$ cat src/rtl/mmio_arbiter_if.sv
// rtl/mmio_arbiter_if.sv - master-side and slave-side bus signals of the two-master MMIO arbiter
interface mmio_arbiter_if #(
  parameter int AW = 32,
  parameter int DW = 32
);
  logic          req0;
  logic          req1;
  logic          we0;
  logic          we1m;
  logic [AW-1:0] addr0;
  logic [AW-1:0] addr1;
  logic [DW-1:0] wdata0;
  logic [DW-1:0] wdata1;
  logic          gnt0;
  logic          gnt1;
  logic          ack0;
  logic          ack1;
  logic [DW-1:0] rdata0;
  logic [DW-1:0] rdata1;
  logic [AW-1:0] s_addr;
  logic [DW-1:0] s_wdata;
  logic          s_we;
  logic          wem;
  logic          wef;
  logic          weg;
  logic          wep;
  logic [1:0]    rdsel;
  logic [DW-1:0] s_rdata;

  // arbiter view: serves master requests and drives the slave side
  modport slave (
    input  req0, req1, we0, we1m, addr0, addr1, wdata0, wdata1, s_rdata,
    output gnt0, gnt1, ack0, ack1, rdata0, rdata1,
    output s_addr, s_wdata, s_we, wem, wef, weg, wep, rdsel
  );

  modport master (
    output req0, req1, we0, we1m, addr0, addr1, wdata0, wdata1, s_rdata,
    input  gnt0, gnt1, ack0, ack1, rdata0, rdata1,
    input  s_addr, s_wdata, s_we, wem, wef, weg, wep, rdsel
  );
endinterface

$ cat src/rtl/mmio_arbiter.sv
// rtl/mmio_arbiter.sv - two-master MMIO arbiter with slave decode; MMIO_ARB_FAIR_EN bounds bursts to BURST_MAX
module mmio_arbiter #(
  parameter int AW        = 32,
  parameter int DW        = 32,
  parameter int BURST_MAX = 4
) (
  input  logic          Clk,
  input  logic          Rst,
  mmio_arbiter_if.slave bus
);

  typedef enum logic [1:0] {IDLE, OWN0, OWN1} state_t;

  state_t        r_state;
  state_t        w_state_nxt;
  logic          r_last;
  logic          w_last_nxt;
  logic          r_ack0;
  logic          r_ack1;
  logic [DW-1:0] r_rdata0;
  logic [DW-1:0] r_rdata1;
  logic          w_own0;
  logic          w_own1;
  logic          w_valid0;
  logic          w_valid1;
  logic          w_valid;
  logic          w_we;
  logic          w_wr;
  logic          w_hand0;
  logic          w_hand1;
  logic [AW-1:0] w_addr;
  logic [DW-1:0] w_wdata;
  logic [1:0]    w_rdsel;
  logic          w_wem;
  logic          w_wef;
  logic          w_weg;
  logic          w_wep;

  if (BURST_MAX < 1) begin : g_burst_max_invalid
    $error("mmio_arbiter: BURST_MAX must be at least 1");
  end

  assign w_own0   = (r_state == OWN0);
  assign w_own1   = (r_state == OWN1);
  assign w_valid0 = w_own0 & bus.req0;
  assign w_valid1 = w_own1 & bus.req1;
  assign w_valid  = w_valid0 | w_valid1;

`ifdef MMIO_ARB_FAIR_EN
  localparam int CW = (BURST_MAX > 1) ? $clog2(BURST_MAX) : 1;
  localparam logic [CW-1:0] CNT_MAX = CW'(BURST_MAX - 1);

  logic [CW-1:0] r_cnt;
  logic [CW-1:0] w_cnt_nxt;

  assign w_hand0 = (r_cnt == CNT_MAX) & bus.req1;
  assign w_hand1 = (r_cnt == CNT_MAX) & bus.req0;

  always_ff @(posedge Clk or negedge Rst) begin
    if (!Rst) r_cnt <= '0;
    else      r_cnt <= w_cnt_nxt;
  end

  // count restarts on every change of owner and saturates while the owner stays
  always_comb begin
    w_cnt_nxt = r_cnt;
    if (w_state_nxt != r_state || w_state_nxt == IDLE) w_cnt_nxt = '0;
    else if (r_cnt != CNT_MAX)                         w_cnt_nxt = r_cnt + 1'b1;
  end
`else
  assign w_hand0 = 1'b0;
  assign w_hand1 = 1'b0;
`endif

  always_ff @(posedge Clk or negedge Rst) begin
    if (!Rst) begin
      r_state  <= IDLE;
      r_last   <= 1'b1;
      r_ack0   <= 1'b0;
      r_ack1   <= 1'b0;
      r_rdata0 <= '0;
      r_rdata1 <= '0;
    end else begin
      r_state <= w_state_nxt;
      r_last  <= w_last_nxt;
      r_ack0  <= w_valid0;
      r_ack1  <= w_valid1;
      if (w_valid0 && !bus.we0)  r_rdata0 <= bus.s_rdata;
      if (w_valid1 && !bus.we1m) r_rdata1 <= bus.s_rdata;
    end
  end

  always_comb begin
    w_state_nxt = r_state;
    w_last_nxt  = r_last;
    case (r_state)
      IDLE: begin
        if (bus.req0 && bus.req1) w_state_nxt = r_last ? OWN0 : OWN1;
        else if (bus.req0)        w_state_nxt = OWN0;
        else if (bus.req1)        w_state_nxt = OWN1;
      end
      OWN0: begin
        if (!bus.req0)   w_state_nxt = bus.req1 ? OWN1 : IDLE;
        else if (w_hand0) w_state_nxt = OWN1;
      end
      OWN1: begin
        if (!bus.req1)   w_state_nxt = bus.req0 ? OWN0 : IDLE;
        else if (w_hand1) w_state_nxt = OWN0;
      end
      default: w_state_nxt = IDLE;
    endcase
    if (w_state_nxt == OWN0) w_last_nxt = 1'b0;
    if (w_state_nxt == OWN1) w_last_nxt = 1'b1;
  end

  assign w_addr  = w_own0 ? bus.addr0  : (w_own1 ? bus.addr1  : '0);
  assign w_wdata = w_own0 ? bus.wdata0 : (w_own1 ? bus.wdata1 : '0);
  assign w_we    = w_own0 ? bus.we0    : (w_own1 ? bus.we1m   : 1'b0);
  assign w_wr    = w_we & w_valid;

  // an idle bus presents address 0, which lands on the dmem select
  always_comb begin
    w_rdsel = 2'b01;
    w_wem   = 1'b0;
    w_wef   = 1'b0;
    w_weg   = 1'b0;
    w_wep   = 1'b0;
    case (w_addr[11:8])
      4'h8:    begin w_rdsel = 2'b10; w_wef = w_wr; end
      4'h9:    begin w_rdsel = 2'b11; w_weg = w_wr; end
      4'hA:    begin w_rdsel = 2'b00; w_wep = w_wr; end
      default: begin w_rdsel = 2'b01; w_wem = w_wr; end
    endcase
  end

  assign bus.gnt0    = w_own0;
  assign bus.gnt1    = w_own1;
  assign bus.ack0    = r_ack0;
  assign bus.ack1    = r_ack1;
  assign bus.rdata0  = r_rdata0;
  assign bus.rdata1  = r_rdata1;
  assign bus.s_addr  = w_addr;
  assign bus.s_wdata = w_wdata;
  assign bus.s_we    = w_wr;
  assign bus.wem     = w_wem;
  assign bus.wef     = w_wef;
  assign bus.weg     = w_weg;
  assign bus.wep     = w_wep;
  assign bus.rdsel   = w_rdsel;

endmodule
$ cat src/flat_wrapper.sv
// flat-port wrapper written by rule: the top's interface ports become plain ports
module mmio_arbiter_flat 
#(
  parameter int AW        = 32,
  parameter int DW        = 32,
  parameter int BURST_MAX = 4
)
  (Clk, Rst, bus_req0, bus_req1, bus_we0, bus_we1m, bus_addr0, bus_addr1, bus_wdata0, bus_wdata1, bus_s_rdata, bus_gnt0, bus_gnt1, bus_ack0, bus_ack1, bus_rdata0, bus_rdata1, bus_s_addr, bus_s_wdata, bus_s_we, bus_wem, bus_wef, bus_weg, bus_wep, bus_rdsel);
  mmio_arbiter_if #(.AW(AW), .DW(DW)) bus_i ();
  input  logic Clk;
  input  logic Rst;
  input wire logic [$bits(bus_i.req0)-1:0] bus_req0;
  input wire logic [$bits(bus_i.req1)-1:0] bus_req1;
  input wire logic [$bits(bus_i.we0)-1:0] bus_we0;
  input wire logic [$bits(bus_i.we1m)-1:0] bus_we1m;
  input wire logic [$bits(bus_i.addr0)-1:0] bus_addr0;
  input wire logic [$bits(bus_i.addr1)-1:0] bus_addr1;
  input wire logic [$bits(bus_i.wdata0)-1:0] bus_wdata0;
  input wire logic [$bits(bus_i.wdata1)-1:0] bus_wdata1;
  input wire logic [$bits(bus_i.s_rdata)-1:0] bus_s_rdata;
  output wire logic [$bits(bus_i.gnt0)-1:0] bus_gnt0;
  output wire logic [$bits(bus_i.gnt1)-1:0] bus_gnt1;
  output wire logic [$bits(bus_i.ack0)-1:0] bus_ack0;
  output wire logic [$bits(bus_i.ack1)-1:0] bus_ack1;
  output wire logic [$bits(bus_i.rdata0)-1:0] bus_rdata0;
  output wire logic [$bits(bus_i.rdata1)-1:0] bus_rdata1;
  output wire logic [$bits(bus_i.s_addr)-1:0] bus_s_addr;
  output wire logic [$bits(bus_i.s_wdata)-1:0] bus_s_wdata;
  output wire logic [$bits(bus_i.s_we)-1:0] bus_s_we;
  output wire logic [$bits(bus_i.wem)-1:0] bus_wem;
  output wire logic [$bits(bus_i.wef)-1:0] bus_wef;
  output wire logic [$bits(bus_i.weg)-1:0] bus_weg;
  output wire logic [$bits(bus_i.wep)-1:0] bus_wep;
  output wire logic [$bits(bus_i.rdsel)-1:0] bus_rdsel;
  assign bus_i.req0 = bus_req0;
  assign bus_i.req1 = bus_req1;
  assign bus_i.we0 = bus_we0;
  assign bus_i.we1m = bus_we1m;
  assign bus_i.addr0 = bus_addr0;
  assign bus_i.addr1 = bus_addr1;
  assign bus_i.wdata0 = bus_wdata0;
  assign bus_i.wdata1 = bus_wdata1;
  assign bus_i.s_rdata = bus_s_rdata;
  assign bus_gnt0 = bus_i.gnt0;
  assign bus_gnt1 = bus_i.gnt1;
  assign bus_ack0 = bus_i.ack0;
  assign bus_ack1 = bus_i.ack1;
  assign bus_rdata0 = bus_i.rdata0;
  assign bus_rdata1 = bus_i.rdata1;
  assign bus_s_addr = bus_i.s_addr;
  assign bus_s_wdata = bus_i.s_wdata;
  assign bus_s_we = bus_i.s_we;
  assign bus_wem = bus_i.wem;
  assign bus_wef = bus_i.wef;
  assign bus_weg = bus_i.weg;
  assign bus_wep = bus_i.wep;
  assign bus_rdsel = bus_i.rdsel;
  mmio_arbiter #(.AW(AW), .DW(DW), .BURST_MAX(BURST_MAX)) u_core (.Clk(Clk), .Rst(Rst), .bus(bus_i));
endmodule
$ cat config.mk
export PLATFORM = asap7
export DESIGN_NAME = mmio_arbiter_flat
export DESIGN_NICKNAME = d
export VERILOG_FILES = /design/src/rtl/mmio_arbiter_if.sv /design/src/rtl/mmio_arbiter.sv /design/src/flat_wrapper.sv
export SDC_FILE = /design/constraint.sdc
export NUM_CORES = 1
export LEC_CHECK = 0
export BUFFER_PORTS_ARGS = -buffer_cell BUFx2_ASAP7_75t_R
export CAP_MARGIN = 20
export CORE_MARGIN = 2
export CORE_UTILIZATION = 47
export CORNER = TC
export DETAILED_ROUTE_END_ITERATION = 6
export GPL_ROUTABILITY_DRIVEN = 0
export PLACE_DENSITY = 0.85
export SYNTH_ARGS = -nofsm -noshare
export SYNTH_HDL_FRONTEND = slang
export SYNTH_SLANG_ARGS = --single-unit
$ cat constraint.sdc
# times in ps, capacitances in fF
create_clock -name Clk -period 570 [get_ports Clk]
set_input_delay 28.5 -clock Clk [delete_from_list [all_inputs] [get_ports Clk]]
set_output_delay 28.5 -clock Clk [all_outputs]
set_load 0.5 [all_outputs]
==> impl_metrics.yaml, run 1 <==
setup_path:
  worstPathMaxFanout: 67
  crit_chain: "INVx4 > AND2x2 > AOI22x1 > INVx1 > AND3x2 > BUFx2"
  crit_slowest_cell: "DFFASRHQNx1"
  start_kind: "flop"
  cp.required_ps: 542
  end_kind: "output port"
  critPathKind: "flop to output port"
  worst_ep_arrival_time_ps: 411
  cp_slowest_stage_delay_ps: 95
sta:
  period_share: 0.771
  finalHoldViolCount: 0
  finClkSkew_ps: 3.51
  setup_viol: 0
  timing.fmax_mhz: 2280
  tns_ps: 0
  rsz0062_at_grt: "false"
  layout_min_cycle_time_ps: 439
  slew_viol_final: 0
  hold_slack_ps: 2.88
  relSlewSlack: 0.392
  tightest_slew_ps: 194
  finalWorstSetupSlack_ps: 131
synth:
  ys_seq_area_frac: 0.474
  avgSynthCellArea_um2: 0.139
  ys_types: 28
  syn-cell-area_um2: 55.2
  syn_inst: 398
  yosysWarnings: 1
  ys_ff_latch: 69
pwr:
  ir_worst_vdd_v: 0.00428
  pwr_density_cell_mw_per_mm2: 7350
  leakage_nw: 59.2
clock_network:
  path_clk_slew_ps: 23
  htree_num_levels: 3
  insertion_delay_ps: 61
  clock-sinks: 69
  root_buffer: "BUFx4"
  cts_tree: "done"
  clockBufferDepth: 2
  cts_resized: 0
  cts_buffers: 9
placement:
  hpwl_um: 1800
  place_ws_ps: 210
  io_buffers: 304
finish:
  layout_commonest_cell: "BUFx2"
  multiInputGateArea_um2: 22.9
  nets: 959
  n_antenna_cell: 0
  final_layout_size_suffix_gt1_frac: 0.524
  final_cell_mix: "BUFx2 (346), INVx1 (73), DFFASRHQNx1 (69), TIEHIx1 (69), AO21x1 (65)"
  syn_to_final_growth_pct: 53.5
  ff_latch_area_um2: 26.2
  nFillCells: 606
die:
  initial_utilization: 0.488
  fp.dieW_um: 14.8
  core_um2: 113
  die_h_um: 14.8
  die_area_um2: 220
  rows: 39
  num_io_pins: 305
detailed_routing:
  wl_m2_um: 597
  wl_per_cell_um: 2.49
  detail-route-antenna-nets: 0
  drt-initial-drc-count: 118
  drt-total-wl_um: 2180
  via_per_inst: 6.30
  dr.pass1.iters: 3
  wl_m4_um: 472
  m3WireLength_um: 919
  drc: 0
  dr_total_vias: 5522
outcome:
  status: "complete, no violations"
global_route:
  grt_pass1_vias: 5375
  grt_overflow: 0
  grt_use_total: 0.114
  grt_pass1_wl_um: 3150
  grt_start_max_net_pins: 68
worst_hold_path:
  hold_path_class: "input pin to flop"
flow_run:
  cap_viol_max_count: 0
[cells by family after synthesis]
family	share of synthesized area
other cells	0.000792
simple gates	0.140
buf+inv	0.111
flops	0.474
compound gates	0.275
[worst max-delay path, delay by kind of cell, from the launching register on]
family	cells	cell delay, ps
flops	1	95
buf+inv	3	68
simple gates	2	118
compound gates	1	47
[per-layer routing]
metal / share of wire / up-vias / GRT usage
M7: 0 / - / 0
M6: 0.00092 / 0 / 0.00108
M5: 0.085 / 6 / 0.0627
M4: 0.22 / 163 / 0.122
M3: 0.42 / 580 / 0.201
M2: 0.27 / 2733 / 0.184
M1: - / 2040 / -
[final timing paths]
kind                                                        start  cells past startpoint                                end  slack (ps)
max in group asynchronous                                     Rst                      4  u_core.bus.rdata0[11]$_DFFE_PN0P_         433
worst min-delay path                              bus_s_rdata[27]                      3  u_core.bus.rdata1[27]$_DFFE_PN0P_           3
worst max-delay path                  u_core.r_state[1]$_DFF_PN0_                      6                            bus_weg         131
min in group asynchronous                                     Rst                      3  u_core.bus.rdata0[18]$_DFFE_PN0P_          11
worst max register to register        u_core.r_state[1]$_DFF_PN0_                      5  u_core.bus.rdata1[26]$_DFFE_PN0P_         214
worst min register to register  u_core.bus.rdata0[25]$_DFFE_PN0P_                      2  u_core.bus.rdata0[25]$_DFFE_PN0P_          72
[cell type report]
type                            instances  share of cell area
Clock inverter                          2             0.00206
Sequential cell                        69               0.309
Tap cell                               78              0.0268
Multi-Input combinational cell        223               0.270
Tie cell                               69              0.0356
Timing Repair Buffer                  346               0.298
Inverter                               75              0.0397
Clock buffer                           14              0.0191
[per-stage QoR]
stage               power, mW  std cells  utilization  cell area (µm²)
detailed placement      0.520        820        0.708             80.1
global route            0.648        876        0.749             84.8
floorplan               0.396        466            -             58.2
global placement        0.514        820        0.708             80.1
finish                  0.623        876        0.749             84.8
CTS                     0.624        871        0.746             84.4
[where the power goes]
group	internal, mW	switching [mW]	total [mW]
Combinational	0.168	0.115	0.283
Sequential	0.207	0.0307	0.238
Clock	0.0524	0.0498	0.102
[synth_stat cells, drive strengths merged]
| library cell | number | area, µm² |
|---|---|---|
| AOI221 | 1 | 0.204 |
| AND4 | 2 | 0.219 |
| AND2 | 35 | 3.06 |
| AO33 | 2 | 0.292 |
| OR5 | 1 | 0.131 |
| AO21 | 66 | 5.79 |
| NAND2 | 2 | 0.175 |
| OA21 | 6 | 0.612 |
| BUF | 30 | 2.76 |
| NOR2 | 32 | 2.80 |
| OR2 | 3 | 0.262 |
| AOI22 | 1 | 0.146 |
| AO22 | 61 | 8.00 |
| TIEHI | 1 | 0.0437 |
| AND3 | 7 | 0.758 |
| INV | 75 | 3.37 |
| OR4 | 3 | 0.335 |
| AOI21 | 1 | 0.117 |
| DFFASRHQN | 69 | 26.2 |
[registers in the layout (all words and copies together) (netlist names)]
name               flops
u_core.r_state         2
u_core.bus.ack1        1
u_core.bus.rdata0     32
u_core.bus.rdata1     32
u_core.bus.ack0        1
u_core.r_last          1
[repair_timing]
| item | in CTS | in global routing |
|---|---|---|
| setup buffers | 0 | 0 |
| hold endpoints to repair | 93 | 6 |
| setup endpoints to repair | 0 | 0 |
| hold buffers | 35 | 5 |
Note: power is estimated with default switching activity, not from simulation.
==> inputs of run 2 (changes only) <==
CORE_UTILIZATION = 44   (was 47)
PLACE_DENSITY = 0.8   (was 0.85)
clock period = 420 ps   (was 570 ps; I/O delays follow)
==> run 2 against run 1 <==
  * Die area up 5.0%
  * Combinational power up 37%
  * Global-route usage down 0.13 points
  * Largest cell class is now buffers
  * Largest power group unchanged
  * Setup slack lost 110 ps
  * Via count is 2.5% higher
  * Sequential share of layout area down 0.83 points
  * Count of clock-buffer cells in the layout unchanged
==> impl_metrics.yaml, run 2 (synthesis gave the netlist of run 1 again) <==
clock_network:
  cts_tree: "done"
  cts_resized: 0
  root_buffer: "BUFx4"
  hold_buffers: 67
  insertion_delay_ps: 61
  clock-sinks: 69
  clockBufferDepth: 2
  cts_buffers: 9
  cts_setup_buffers: 0
  path_clk_slew_ps: 21
  htree_num_levels: 3
global_route:
  grt_overflow: 0
  grt_pass1_vias: 5581
  grt_start_max_net_pins: 64
  grt_pass1_wl_um: 3210
  grt_use_total: 0.112
worst_hold_path:
  min_path_cells: 3
  hold_path_class: "input pin to flop"
sta:
  relSlewSlack: 0.356
  tns_ps: 0
  finalHoldViolCount: 0
  slew_viol_final: 0
  tightest_slew_ps: 206
  setup_viol: 0
  timing.fmax_mhz: 2520
  period_share: 0.943
  rsz0062_at_grt: "false"
  hold_slack_ps: 2.77
  layout_min_cycle_time_ps: 396
  finClkSkew_ps: 3.53
setup_path:
  critPathKind: "flop to output port"
  r2r_cells: 5
  worstPathMaxFanout: 53
  cp.required_ps: 399
  worst_ep_arrival_time_ps: 375
  end_kind: "output port"
  start_kind: "flop"
detailed_routing:
  drt-initial-drc-count: 131
  via_per_inst: 6.24
  detail-route-antenna-nets: 0
  wl_m4_um: 500
  wl_per_cell_um: 2.43
  dr_total_vias: 5661
  m3WireLength_um: 941
  wl_m2_um: 570
  dr.pass1.iters: 3
  drt-total-wl_um: 2210
  drc: 0
finish:
  final_cells: 907
  final_layout_size_suffix_gt1_frac: 0.541
  nets: 988
  syn_to_final_growth_pct: 57.7
  nFillCells: 621
  final_cell_mix: "BUFx2 (373), INVx1 (73), DFFASRHQNx1 (69), TIEHIx1 (69), AO21x1 (65)"
  n_antenna_cell: 0
  layout_commonest_cell: "BUFx2"
die:
  die_h_um: 15.2
  initial_utilization: 0.460
  fp.dieW_um: 15.2
  num_io_pins: 305
  rows: 40
  die_area_um2: 231
  core_um2: 120
outcome:
  status: "complete, no violations"
placement:
  io_buffers: 304
  hpwl_um: 1790
  dpl.cell_count: 824
pwr:
  leakage_nw: 61.6
  ir_worst_vdd_v: 0.00561
  pwr_density_cell_mw_per_mm2: 9760
  p_sw_frac: 0.312
  p_sw_mw: 0.265
  pwr-share-comb: 0.458
  p_int_mw: 0.585
  pwr-share-seq: 0.378
  clock_power_share: 0.165
flow_run:
  cap_viol_max_count: 0
[run 2: cell count changes in the layout (fill, tap and decap cells not counted)]
cell    change
INVx4       +1
BUFx8       -1
BUFx10      +1
BUFx2      +27
INVx5       -1
BUFx6f      +2
[run 2: final cells by class]
type	instances	area [µm²]	area share
clock buffers	14	1.65	0.0189
multi-input cells	223	22.9	0.263
clock inverters	2	0.160	0.00184
flip-flops and latches	69	26.2	0.300
inverters	75	3.37	0.0387
well taps	80	2.33	0.0268
repair buffers	375	27.5	0.316
tie cells	69	3.02	0.0347
[run 2: power groups by stage]
stage	logic (mW)	registers, mW	clock network, mW
CTS	0.392	0.321	0.141
global placement	0.375	0.325	0
global route	0.413	0.325	0.147
floorplan	0.218	0.320	0
detailed placement	0.379	0.326	0
finish	0.389	0.321	0.140
[run 2: per-layer routing]
metal | vias to the layer above | share of wire | GRT usage
M7 | - | 0 | 0
M6 | 0 | 0 | 0
M5 | 0 | 0.088 | 0.0568
M4 | 163 | 0.23 | 0.121
M3 | 603 | 0.43 | 0.210
M2 | 2797 | 0.26 | 0.174
M1 | 2098 | - | -
[run 2: critical path: stages (launching register included)]
cell and delay [ps]:
DFFASRHQNx1 94, INVx4 25, AND2x2 75, AOI22x1 42, INVx1 22, AND3x2 30
BUFx2 19
[run 2: path summary, 6_finish.rpt]
check	startpoint	end	slack [ps]
worst max-delay path	u_core.r_state[1]$_DFF_PN0_	bus_weg	24
worst min-delay path	bus_req1	u_core.bus.ack1$_DFF_PN0_	3
worst max register to register	u_core.r_state[1]$_DFF_PN0_	u_core.bus.rdata1[20]$_DFFE_PN0P_	130
worst min register to register	u_core.bus.rdata0[0]$_DFFE_PN0P_	u_core.bus.rdata0[0]$_DFFE_PN0P_	74
max in group asynchronous	Rst	u_core.r_state[1]$_DFF_PN0_	300
min in group asynchronous	Rst	u_core.bus.rdata1[21]$_DFFE_PN0P_	8
[run 2: metrics by stage]
step | worst slack [ps] | util | power (mW) | instance area [µm²]
floorplan | 193 | - | 0.537 | 58.2
global placement | 98.8 | 0.669 | 0.700 | 80.4
detailed placement | 92.6 | 0.669 | 0.706 | 80.4
CTS | 22.7 | 0.725 | 0.854 | 87.1
global route | 4.58 | 0.725 | 0.886 | 87.1
finish | 23.7 | 0.725 | 0.850 | 87.1
==> inputs of run 3 (changes only) <==
CAP_MARGIN = 5   (was 20)
clock period = 439 ps   (was 420 ps; I/O delays follow)
==> run 3 against run 2 <==
  * Clock power down 14%
  * Count of clock-buffer cells in the layout down 3
  * Worst hold slack lost 0.75 ps
  * Sequential power down 4%
  * First-iteration DRC count shrank 17%
  * Via count down 0.99%
  * Total power decreased by 6.1%
  * Sequential share of layout area grew 0.086 points
  * Setup slack better by 36 ps
==> impl_metrics.yaml, run 3 (synthesis gave the netlist of run 1 again) <==
sta:
  finalWorstSetupSlack_ps: 59.4
  finClkSkew_ps: 3.88
  slew_viol_final: 0
  layout_min_cycle_time_ps: 380
  period_share: 0.865
  tns_ps: 0
  rsz0062_at_grt: "false"
  hold_slack_ps: 2.02
  setup_viol: 0
  tightest_slew_ps: 203
  timing.fmax_mhz: 2630
  finalHoldViolCount: 0
  relSlewSlack: 0.364
clock_network:
  cts_resized: 0
  cts_setup_buffers: 0
  clockBufferDepth: 2
  cts_buffers: 9
  insertion_delay_ps: 61
  htree_num_levels: 3
  hold_buffers: 66
  path_clk_slew_ps: 21
  clock-sinks: 69
  cts_tree: "done"
  root_buffer: "BUFx4"
finish:
  final_layout_size_suffix_gt1_frac: 0.540
  fin_area_um2: 86.9
  nets: 989
  syn_to_final_growth_pct: 57.3
  n_antenna_cell: 0
  layout_commonest_cell: "BUFx2"
  final_cell_mix: "BUFx2 (372), INVx1 (73), DFFASRHQNx1 (69), TIEHIx1 (69), AO21x1 (65)"
detailed_routing:
  dr.pass1.iters: 4
  drt-initial-drc-count: 109
  drt-total-wl_um: 2180
  dr_total_vias: 5605
  detail-route-antenna-nets: 0
  wl_per_cell_um: 2.41
  via_per_inst: 6.19
  drc: 0
setup_path:
  path_depth: 5
  regToRegEndpoint: "u_core.bus.rdata1[5]$_DFFE_PN0P_"
  critPathTopFamily: "buffers and inverters"
  r2r_cells: 5
  cp_slowest_stage_delay_ps: 94
  r2r_start: "u_core.r_state[1]$_DFF_PN0_"
  worstPathMaxFanout: 47
  cp.required_ps: 417
  end_kind: "output port"
  crit_chain: "INVx4 > AND2x2 > BUFx3 > AO22x1 > BUFx2"
  cp_num_buf_inv: 3
  worst_ep_arrival_time_ps: 358
  crit_slowest_cell: "DFFASRHQNx1"
  ff2ff_setup_slack_ps: 150
  start_kind: "flop"
  critPathKind: "flop to output port"
pwr:
  pwr-share-seq: 0.385
  pwr-share-comb: 0.464
  p_sw_frac: 0.315
  ir_worst_vdd_v: 0.00634
  p_sw_mw: 0.252
  leakage_nw: 61.3
  p_total_mw: 0.799
  clock_power_share: 0.151
  pwr_density_cell_mw_per_mm2: 9200
  p_int_mw: 0.547
die:
  fp.dieW_um: 15.2
  core_um2: 120
  die_h_um: 15.2
  die_area_um2: 231
  num_io_pins: 305
  rows: 40
  initial_utilization: 0.460
global_route:
  grt_pass1_wl_um: 3130
  grt_pass1_vias: 5535
  use_m3: 0.195
  use_m4: 0.128
  top_usage_layer: "M3"
  grt_overflow: 0
  grt_start_max_net_pins: 64
  grt_use_total: 0.110
  gr-usage-m2: 0.164
worst_hold_path:
  min_path_cells: 3
  worst_hold_startpoint: "bus_s_rdata[13]"
  hold_end: "u_core.bus.rdata0[13]$_DFFE_PN0P_"
  hold_path_class: "input pin to flop"
placement:
  placed_area_um2: 80.4
  io_buffers: 304
  hpwl_um: 1790
  place_ws_ps: 133
flow_run:
  cap_viol_max_count: 0
outcome:
  status: "complete, no violations"
==> run 3: worst max path at each step <==
stage / slack [ps] / to / startpoint
global route: 47 / bus_s_addr[7] / u_core.r_state[1]$_DFF_PN0_
detailed placement: 133 / bus_s_addr[7] / u_core.r_state[1]$_DFF_PN0_
CTS: 63 / bus_s_wdata[3] / u_core.r_state[1]$_DFF_PN0_
finish: 59 / bus_s_addr[4] / u_core.r_state[1]$_DFF_PN0_
global placement: 139 / bus_s_addr[7] / u_core.r_state[1]$_DFF_PN0_
floorplan: 212 / bus_wem / u_core.r_state[1]$_DFF_PN0_
==> run 3: worst min-delay path, stage by stage <==
cell and delay (ps):
BUFx2 16, BUFx2 19, AO21x1 21
==> run 3: area by class of cell <==
| type | instances | area [µm²] |
|---|---|---|
| Multi-Input combinational cell | 223 | 22.9 |
| Timing Repair Buffer | 376 | 27.5 |
| Tie cell | 69 | 3.02 |
| Sequential cell | 69 | 26.2 |
| Tap cell | 80 | 2.33 |
| Clock buffer | 11 | 1.30 |
| Fill cell | 658 | 33.3 |
| Inverter | 75 | 3.37 |
| Clock inverter | 3 | 0.248 |
==> run 3: stage by stage <==
stage / util / instances
3_3_place_gp: 0.669 / 824
2_1_floorplan: - / 466
4_1_cts: 0.722 / 904
3_5_place_dp: 0.669 / 824
6_report: 0.723 / 906
5_1_grt: 0.723 / 906
==> run 3: power by group through the flow <==
| stage | sequential [mW] | combinational (mW) | clock, mW |
|---|---|---|---|
| 3_3_place_gp | 0.311 | 0.358 | 0 |
| 4_1_cts | 0.308 | 0.374 | 0.122 |
| 5_1_grt | 0.311 | 0.393 | 0.127 |
| 2_1_floorplan | 0.306 | 0.208 | 0 |
| 6_report | 0.307 | 0.371 | 0.120 |
| 3_5_place_dp | 0.313 | 0.362 | 0 |
==> run 3: routing by layer <==
metal | vias up | wire, µm
M3 | 560 | 899
M6 | 0 | 0
M7 | - | 0
M2 | 2783 | 536
M5 | 0 | 219
M4 | 164 | 526
M1 | 2098 | -
